**config.mk**
```make
export PLATFORM = asap7
export DESIGN_NAME = voice_scheduler
export DESIGN_NICKNAME = d
export VERILOG_FILES = /design/src/rtl/audio_pkg.sv /design/src/rtl/sat18to16.sv /design/src/rtl/voice_scheduler.sv
export SDC_FILE = /design/constraint.sdc
export NUM_CORES = 1
export LEC_CHECK = 0
export ABC_AREA = 0
export BUFFER_PORTS_ARGS = -buffer_cell BUFx2_ASAP7_75t_R
export CORE_MARGIN = 2.5
export CORE_UTILIZATION = 39
export CORNER = TC
export DETAILED_ROUTE_END_ITERATION = 10
export GPL_TIMING_DRIVEN = 0
export PLACE_DENSITY = 0.71
export SYNTH_ARGS = -nofsm -noshare
export SYNTH_HDL_FRONTEND = slang
export SYNTH_SLANG_ARGS = --single-unit
```
**constraint.sdc**
```tcl
# times in ps, capacitances in fF
create_clock -name clk -period 734 [get_ports clk]
set_input_delay 73.4 -clock clk [delete_from_list [all_inputs] [get_ports clk]]
set_output_delay 73.4 -clock clk [all_outputs]
set_load 0.5 [all_outputs]
```
**src/rtl/audio_pkg.sv**
```systemverilog
`default_nettype none
// ============================================================================
// Module      : audio_pkg
// Description : Shared constants and types for the voice scheduler:
//               pan codes, scheduler state encoding and the sine ROM
//               address width.
// Ports       : none (package)
// Revision    : 1.0 - initial release
// ============================================================================
package audio_pkg;

    localparam int ROM_ADDR_W = 10;

    // Pan codes, two bits per voice
    localparam logic [1:0] PAN_CENTER = 2'b00;   // both channels
    localparam logic [1:0] PAN_LEFT   = 2'b01;   // left only
    localparam logic [1:0] PAN_RIGHT  = 2'b10;   // right only
    localparam logic [1:0] PAN_BOTH   = 2'b11;   // both channels

    typedef enum logic [1:0] {
        ST_IDLE = 2'd0,
        ST_ADDR = 2'd1,
        ST_DATA = 2'd2,
        ST_OUT  = 2'd3
    } sched_state_t;

endpackage : audio_pkg
`default_nettype wire

```
**src/rtl/sat18to16.sv**
```systemverilog
`default_nettype none
// ============================================================================
// Module      : sat18to16
// Description : Clamps an 18-bit signed value to the 16-bit signed range
//               [-32768, 32767].
// Ports       : din  - 18-bit signed input
//               dout - 16-bit signed saturated output
// Revision    : 1.0 - initial release
// ============================================================================
module sat18to16 (
    input  logic signed [17:0] din,
    output logic signed [15:0] dout
);

    // The value fits in 16 bits when the top three bits are all equal.
    always_comb begin
        dout = din[15:0];
        if (din[17] && (din[16:15] != 2'b11)) begin
            dout = 16'sh8000;
        end else if (!din[17] && (din[16:15] != 2'b00)) begin
            dout = 16'sh7FFF;
        end
    end

endmodule : sat18to16
`default_nettype wire

```
**src/rtl/voice_scheduler.sv**
```systemverilog
`default_nettype none
// ============================================================================
// Module      : voice_scheduler
// Description : Time-multiplexes NUM_VOICES phase-accumulator voices onto a
//               single external sine ROM, mixing them into a saturated
//               stereo sample pair per request.
// Ports       : clk, reset_n            - clock, async active-low reset
//               generate_next_sample    - one-cycle sample request
//               stereo_on               - enable per-voice panning
//               voice_active            - per-voice enable
//               step_size               - per-voice phase increment
//               stereo_side             - per-voice 2-bit pan code
//               rom_addr / rom_data     - sine ROM port (1-cycle latency)
//               sample_left/right       - saturated output samples
//               sample_valid            - one-cycle update pulse
//               busy, overrun           - status (overrun is sticky)
// Revision    : 1.0 - initial release
// ============================================================================
module voice_scheduler
    import audio_pkg::*;
#(
    parameter int NUM_VOICES = 3,
    parameter int STEP_W     = 20
) (
    input  logic                           clk,
    input  logic                           reset_n,
    input  logic                           generate_next_sample,
    input  logic                           stereo_on,
    input  logic [NUM_VOICES-1:0]          voice_active,
    input  logic [NUM_VOICES*STEP_W-1:0]   step_size,
    input  logic [2*NUM_VOICES-1:0]        stereo_side,
    output logic [ROM_ADDR_W-1:0]          rom_addr,
    input  logic signed [15:0]             rom_data,
    output logic signed [15:0]             sample_left,
    output logic signed [15:0]             sample_right,
    output logic                           sample_valid,
    output logic                           busy,
    output logic                           overrun
);

    localparam int VW = (NUM_VOICES > 1) ? $clog2(NUM_VOICES) : 1;
    localparam logic [VW-1:0] LAST_V = VW'(NUM_VOICES - 1);

    sched_state_t            state, state_nxt;
    logic [VW-1:0]           v;
    logic [STEP_W-1:0]       phase [NUM_VOICES];
    logic                    active_q;
    logic signed [17:0]      acc_l, acc_r;
    logic [ROM_ADDR_W-1:0]   rom_addr_q;

    logic [STEP_W-1:0]       cur_step;
    logic [1:0]              cur_pan;
    logic signed [17:0]      rom_ext;
    logic                    add_l, add_r;
    logic signed [17:0]      sum_l, sum_r;
    logic signed [15:0]      sat_l, sat_r;
    logic                    last_voice;

    assign cur_step   = step_size[v*STEP_W +: STEP_W];
    assign cur_pan    = stereo_side[v*2 +: 2];
    assign rom_ext    = {{2{rom_data[15]}}, rom_data};
    assign last_voice = (v == LAST_V);
    assign busy       = (state != ST_IDLE);

    // The ROM registers its address at the end of ADDR, so the address must
    // be visible combinationally during ADDR and held afterwards.
    assign rom_addr = (state == ST_ADDR) ? phase[v][STEP_W-1 -: ROM_ADDR_W]
                                         : rom_addr_q;

    always_comb begin
        add_l = active_q && (!stereo_on || (cur_pan != PAN_RIGHT));
        add_r = active_q && (!stereo_on || (cur_pan != PAN_LEFT));
        sum_l = acc_l + (add_l ? rom_ext : 18'sd0);
        sum_r = acc_r + (add_r ? rom_ext : 18'sd0);
    end

    sat18to16 u_sat_l (.din(sum_l), .dout(sat_l));
    sat18to16 u_sat_r (.din(sum_r), .dout(sat_r));

    always_ff @(posedge clk or negedge reset_n) begin
        if (!reset_n) begin
            state <= ST_IDLE;
        end else begin
            state <= state_nxt;
        end
    end

    always_comb begin
        state_nxt = state;
        case (state)
            ST_IDLE: if (generate_next_sample) state_nxt = ST_ADDR;
            ST_ADDR: state_nxt = ST_DATA;
            ST_DATA: state_nxt = last_voice ? ST_OUT : ST_ADDR;
            ST_OUT:  state_nxt = ST_IDLE;
            default: state_nxt = ST_IDLE;
        endcase
    end

    // The saturated result is registered as the last voice is mixed, so the
    // OUT cycle is the one in which the new sample pair and sample_valid are
    // presented; OUT then clears the accumulators.
    always_ff @(posedge clk or negedge reset_n) begin
        if (!reset_n) begin
            v            <= '0;
            active_q     <= 1'b0;
            acc_l        <= '0;
            acc_r        <= '0;
            rom_addr_q   <= '0;
            sample_left  <= '0;
            sample_right <= '0;
            sample_valid <= 1'b0;
            overrun      <= 1'b0;
            for (int i = 0; i < NUM_VOICES; i++) begin
                phase[i] <= '0;
            end
        end else begin
            sample_valid <= 1'b0;
            if (generate_next_sample && busy) begin
                overrun <= 1'b1;
            end
            case (state)
                ST_IDLE: begin
                    v <= '0;
                end
                ST_ADDR: begin
                    rom_addr_q <= phase[v][STEP_W-1 -: ROM_ADDR_W];
                    active_q   <= voice_active[v];
                    phase[v]   <= voice_active[v] ? (phase[v] + cur_step) : '0;
                end
                ST_DATA: begin
                    acc_l <= sum_l;
                    acc_r <= sum_r;
                    if (last_voice) begin
                        sample_left  <= sat_l;
                        sample_right <= sat_r;
                        sample_valid <= 1'b1;
                        v            <= '0;
                    end else begin
                        v <= v + VW'(1);
                    end
                end
                ST_OUT: begin
                    acc_l <= '0;
                    acc_r <= '0;
                end
                default: ;
            endcase
        end
    end

endmodule : voice_scheduler
`default_nettype wire
```
==> flow_summary.ini, run 1 <==
[cells_and_area]
area_delta_synth_final_pct = 15.1
fin_cells = 1772
layout_commonest_cell = BUFx2
multiInputGateArea_um2 = 106
layout-drive-gt1-share_pct = 39.2
area.sequential_um2 = 55.0
n_fill_cell = 2251
n_antenna_cell = 0
final_nets = 1700
mostFrequentLayoutCells = BUFx2 (185), AO21x1 (172), DFFASRHQNx1 (145), TIEHIx1 (145), AND2x2 (122)
postLayoutCellArea_um2 = 199

[grt]
grt_max_degree = 47
grt_usage_pct = 7.87
overflow = 0
grt_pass1_vias = 12600
grt_pass1_wl_mm = 6.86

[logic_synthesis]
synthArstFlopShare_pct = 100
syn_area_um2 = 173
syn_area_per_cell_um2 = 0.132
synth_top_flop_cell = DFFASRHQNx1
synth_cells = 1315
yosysWarnings = 1
synth-seq-cells = 145
synth_cell_types = 43
ys_seq_area_share_pct = 31.8

[setup_path]
r2r-end = sample_left[7]$_DFFE_PN0P_
worstSetupEndpoint = sample_left[7]$_DFFE_PN0P_
rr_startpoint = v[0]$_DFFE_PN0P_
r2r_cells = 20
timing.reg2reg.setup_slack_ps = 21
end_kind = register
worstSetupPathType = reg2reg
required_ps = 800
cp-start-kind = register
startpoint = v[0]$_DFFE_PN0P_
crit_arrival_ps = 780
critical_path_peak_fanout = 28

[clocking]
cts.sinks = 145
numCtsBuffers = 17
htree_levels = 4
cts_buffer_depth = 2
cts_tree = built
cts_root_buf = BUFx4
clock_latency_ps = 88
clk_pin_slew_ps = 16

[sta]
min_period_ps = 713
clock_skew_ps = 5.80
fmax_ghz = 1.40
setup_viol_count_final = 0
period_share_pct = 97.2
max_slew.worst_pin.slew_ps = 122
whs_ps = 8.70
hold_viol = 0
max_slew_margin_pct = 61.9
final.setup.tns_ps = 0
maxSlewViolCount = 0
fin_ws_ps = 20.6
rsz0062_at_grt = no

[routing]
drtAntennaViolNets = 0
dr.pass1.iters = 4
routed_via_density = 7.75
via_count = 13700
drtIter0Drc = 327
drc_errors = 0
wirelength_mm = 4.51
wl_per_cell_um = 2.54

[place]
dp_cells = 1745
place_area_um2 = 194
hpwl_mm = 3.61
port_buffers = 129
place_congestion = 0.587
preCtsSetupSlack_ps = -86.7

[die]
die_height_um = 26.1
fp.dieW_um = 26.1
core_um2 = 437
dieArea_um2 = 680
ios = 134
rows = 77
start_util_pct = 39.6

[worst_hold_path]
hold_path.class = in2reg
whs_path_depth = 2

[status]
status = completed

[power_and_ir_drop]
p_leak_nw = 144
ir_drop_v = 0.00295
powerDensity_mw_per_mm2 = 10500

[flow_run]
maxCapViolCount = 0
through the flow:
step                utilization (%)  power (W)
floorplan                         -    0.00165
global placement               44.3    0.00186
detailed placement             44.5    0.00188
CTS                            45.6    0.00210
global route                   45.6    0.00218
finish                         45.6    0.00209
per-layer routing:
| metal | GRT usage (%) | wire length (um) |
|---|---|---|
| M2 | 16.8 | 1560 |
| M3 | 16.6 | 2280 |
| M4 | 3.32 | 566 |
| M6 | 0 | 1 |
| M5 | 1.47 | 99 |
| M7 | 0 | 0 |
cell families after synthesis:
logic type      Yosys count  share of synthesized area [%]
fa+ha+maj                35                           2.86
simple gates            373                           19.3
flops                   145                           31.8
compound gates          462                           30.4
xor+xnor                 96                           8.90
buf+inv                 203                           6.73
other cells               1                         0.0253
power by group:
| part | total (W) | internal, W | leakage, nW | switching (W) |
|---|---|---|---|---|
| logic | 0.00148 | 0.000747 | 114 | 0.000730 |
| clock network | 0.000218 | 0.000118 | 7.01 | 0.000100 |
| registers | 0.000399 | 0.000334 | 22.9 | 0.0000647 |
| total | 0.00209 | 0.00120 | 144 | 0.000895 |
sequential cells by signal, summed over array words and instances, names as in the netlist:
register / cells
state: 2
rom_addr_q: 10
sample_left: 16
acc_r: 18
active_q: 1
sample_right: 16
acc_l: 18
sample_valid: 1
v: 2
phase: 60
overrun: 1
area by class of cell:
type,count,area share [%]
Timing Repair Buffer,140,5.62
Sequential cell,145,27.6
Tie cell,145,3.18
Clock buffer,20,1.98
Clock inverter,11,0.483
Tap cell,154,2.25
Inverter,120,2.65
Multi-Input combinational cell,966,53.4
Buffer,71,2.83
cell usage after synthesis, types with 2 or more instances:
master	number	area, um2
OA21x2	45	4.59
OR4x1	5	0.510
AOI221x1	2	0.408
NAND3x1	4	0.642
AO21x1	172	15.0
AO221x1	12	1.75
OA31x2	4	0.875
AND3x1	23	2.01
NOR2x1	78	6.82
AOI211x1	3	0.525
OAI22x1	11	1.60
AND2x2	122	10.7
OAI21x1	28	3.27
BUFx2	74	5.39
AO22x2	10	1.46
MAJx2	30	3.94
AO211x2	4	0.933
AOI22x1	9	1.31
AO31x2	6	1.40
FAx1	5	1.02
BUFx3	5	0.437
OA33x2	3	0.437
AO22x1	76	9.97
AND4x1	16	1.63
OR5x1	4	0.467
DFFASRHQNx1	145	55.0
AOI21x1	15	1.75
OR3x1	31	2.71
XNOR2x2	64	10.3
BUFx6f	3	0.437
XOR2x2	31	4.97
OA211x2	34	3.97
OR2x2	35	3.06
NAND2x1	53	4.64
AO32x1	25	2.92
OA22x2	3	0.437
INVx1	119	5.21
worst min-delay path by stage:
stage	start	to	slack (ps)
floorplan	reset_n	acc_l[0]$_DFFE_PN0P_	52
finish	generate_next_sample	overrun$_DFFE_PN0P_	9
global placement	phase[54]$_DFFE_PN0P_	phase[54]$_DFFE_PN0P_	56
global route	generate_next_sample	overrun$_DFFE_PN0P_	2
CTS	generate_next_sample	overrun$_DFFE_PN0P_	7
detailed placement	phase[54]$_DFFE_PN0P_	phase[54]$_DFFE_PN0P_	57
repair_timing:
item	CTS	global route
endpoints found under the hold margin	14	0
setup endpoints to repair	50	26
pin swaps	4	2
resized for setup	2	7
setup buffers	6	1
hold buffers	1	0
worst max-delay path, cell delays in order, from the launching register on:
cell and delay, ps:
DFFASRHQNx1 62, BUFx3 33, AND2x2 26, AO21x1 31, AO22x1 32, BUFx3 26, OA21x2 34, BUFx4f 39
AND3x1 33, FAx1 47, OA21x2 37, OAI22x1 11, OA21x2 30, OA211x2 36, OA211x2 37, OAI21x1 19
AO22x1 25, AND4x1 47, BUFx3 34, OR2x2 23, AO22x1 22
(Power assumes the default switching activity.)
==> run 2, diff against run 1 <==
Settings changed: CORE_ASPECT_RATIO set to 1.2.
==> flow_summary.ini, run 2 (synthesis gave the netlist of run 1 again) <==
[sta]
rsz0062_at_grt = no
setup_viol_count_final = 0
maxSlewViolCount = 0
clock_skew_ps = 7.18
max_slew_margin_pct = 42.4
min_period_ps = 705
fmax_ghz = 1.42
hold_viol = 0
period_share_pct = 96.0
max_slew.worst_pin.slew_ps = 184

[die]
rows = 84
die_height_um = 28.1
fp.dieW_um = 24.2
core_um2 = 435
start_util_pct = 39.8
ios = 134
dieArea_um2 = 680

[routing]
drtIter0Drc = 274
drtAntennaViolNets = 0
drc_errors = 0
wirelength_mm = 4.40
wl_per_cell_um = 2.47
dr.pass1.iters = 5
routed_via_density = 7.58
via_count = 13500

[setup_path]
crit_slowest_cell = DFFASRHQNx1
path_buf_inv = 4
path_delay_family = compound AO/OA/AOI/OAI gates
worstSetupPathType = reg2reg
critPathMaxStageDelay_ps = 62
crit_chain = BUFx3 -> AND2x2 -> AO21x1 -> AO22x1 -> BUFx3 -> OA21x2 -> BUFx3 -> AND2x2 -> FAx1 -> OA21x2 -> OAI22x1 -> OA21x2 -> OA211x2 -> OA211x2 -> OAI21x1 -> AO22x1 -> AND4x1 -> BUFx2 -> OR2x2 -> AO22x1
cp-start-kind = register
end_kind = register
required_ps = 793
crit_arrival_ps = 764
critical_path_peak_fanout = 28

[clocking]
cts.sinks = 145
cts_root_buf = BUFx8
htree_levels = 4
numCtsBuffers = 17
cts_tree = built
clock_latency_ps = 82
clk_pin_slew_ps = 13
ctsHoldBuffers = 0
cts_buffer_depth = 2

[place]
port_buffers = 129
place_area_um2 = 195
hpwl_mm = 3.57
place_congestion = 0.602

[cells_and_area]
postLayoutCellArea_um2 = 201
reg.largest.list = phase (60), acc_l (18), acc_r (18)
layout-drive-gt1-share_pct = 39.0
top_register = phase
largest_reg_flops = 60
final_nets = 1692
mostFrequentLayoutCells = BUFx2 (185), AO21x1 (172), DFFASRHQNx1 (145), TIEHIx1 (145), AND2x2 (122)
area_delta_synth_final_pct = 16.1
final_core_util_pct = 46.2
n_fill_cell = 2220
n_antenna_cell = 0
layout_commonest_cell = BUFx2

[grt]
grt_pass1_wl_mm = 6.65
overflow = 0
grt_pass1_vias = 12300
grt_max_degree = 52
grt_usage_pct = 7.64

[status]
status = completed

[power_and_ir_drop]
p_leak_nw = 146
powerDensity_mw_per_mm2 = 10700
ir_drop_v = 0.00307

[flow_run]
maxCapViolCount = 0

[worst_hold_path]
hold_path.class = in2async
## run 2: changes by cell type in the layout (fill, tap and decap cells not counted)
cell          change
INVx6             +3
BUFx10           -18
INVx5             -4
INVx4             +2
BUFx4             -1
BUFx5             +1
BUFx24            +1
BUFx3             -5
CKINVDCx5p33      +2
BUFx4f            -2
BUFx16f          +14
## run 2: per-layer routing
metal	share of wire, %	wire length [um]	track usage, %	vias to the layer above
M1	-	-	-	5015
M2	33	1470	15.7	7528
M3	51	2260	16.2	830
M4	12	549	3.40	104
M5	2.7	119	1.70	2
M6	0	0	0	0
M7	0	0	0	-
## run 2: final timing paths
| check | startpoint | endpoint | slack, ps | cells after the start |
|---|---|---|---|---|
| worst max-delay path | v[0]$_DFFE_PN0P_ | sample_left[11]$_DFFE_PN0P_ | 29 | 20 |
| worst min-delay path | reset_n | sample_left[14]$_DFFE_PN0P_ | 0.9 | 1 |
| worst max register to register | v[0]$_DFFE_PN0P_ | sample_left[11]$_DFFE_PN0P_ | 29 | 20 |
| worst min register to register | phase[34]$_DFFE_PN0P_ | phase[34]$_DFFE_PN0P_ | 57 | 1 |
| max in group asynchronous | reset_n | phase[43]$_DFFE_PN0P_ | 613 | 2 |
| min in group clk | generate_next_sample | overrun$_DFFE_PN0P_ | 16 | 2 |
## run 2: area by class of cell
cell class                 instances  area (um2)  share of cell area, %
clock buffer                      18        5.38                   2.68
buffer                            69        5.44                   2.71
clock inverter                    14        1.72                  0.856
inverter                         120        5.28                   2.63
tap                              168        4.90                   2.44
tie                              145        6.34                   3.15
sequential                       145        55.0                   27.3
timing repair buffer             134        10.6                   5.26
multi-input combinational        966         106                   52.9
## run 2: timing repair
action	CTS	global route
setup buffers	3	0
endpoints found under the setup margin	49	26
gates resized for setup	2	4
cloned	0	0
pin swaps	4	1
## run 2: power breakdown
| part | switching (W) | leakage (nW) | total [W] | internal [W] |
|---|---|---|---|---|
| Combinational | 0.000728 | 113 | 0.00147 | 0.000742 |
| Sequential | 0.0000647 | 22.9 | 0.000400 | 0.000335 |
| Clock | 0.000118 | 10.1 | 0.000283 | 0.000165 |
## run 2: stage by stage
step	worst slack [ps]	cells	setup TNS [ps]	power, W	hold slack [ps]
final	29.2	1779	0	0.00215	0.929
after global routing	1.58	1779	0	0.00224	1.18
after CTS	1.96	1782	0	0.00216	4.78
after detailed placement	-91.5	1758	-1995	0.00188	57.1
after global placement	-86.1	1756	-1852	0.00186	55.9
after floorplan	9.91	1459	0	0.00165	52.2
## run 2: worst register-to-register path: stages, from the launching register on
cell	delay, ps
DFFASRHQNx1	62
BUFx3	33
AND2x2	26
AO21x1	30
AO22x1	30
BUFx3	26
OA21x2	33
BUFx3	45
AND2x2	38
FAx1	36
OA21x2	34
OAI22x1	12
OA21x2	31
OA211x2	36
OA211x2	37
OAI21x1	17
AO22x1	24
AND4x1	48
BUFx2	39
OR2x2	28
AO22x1	21
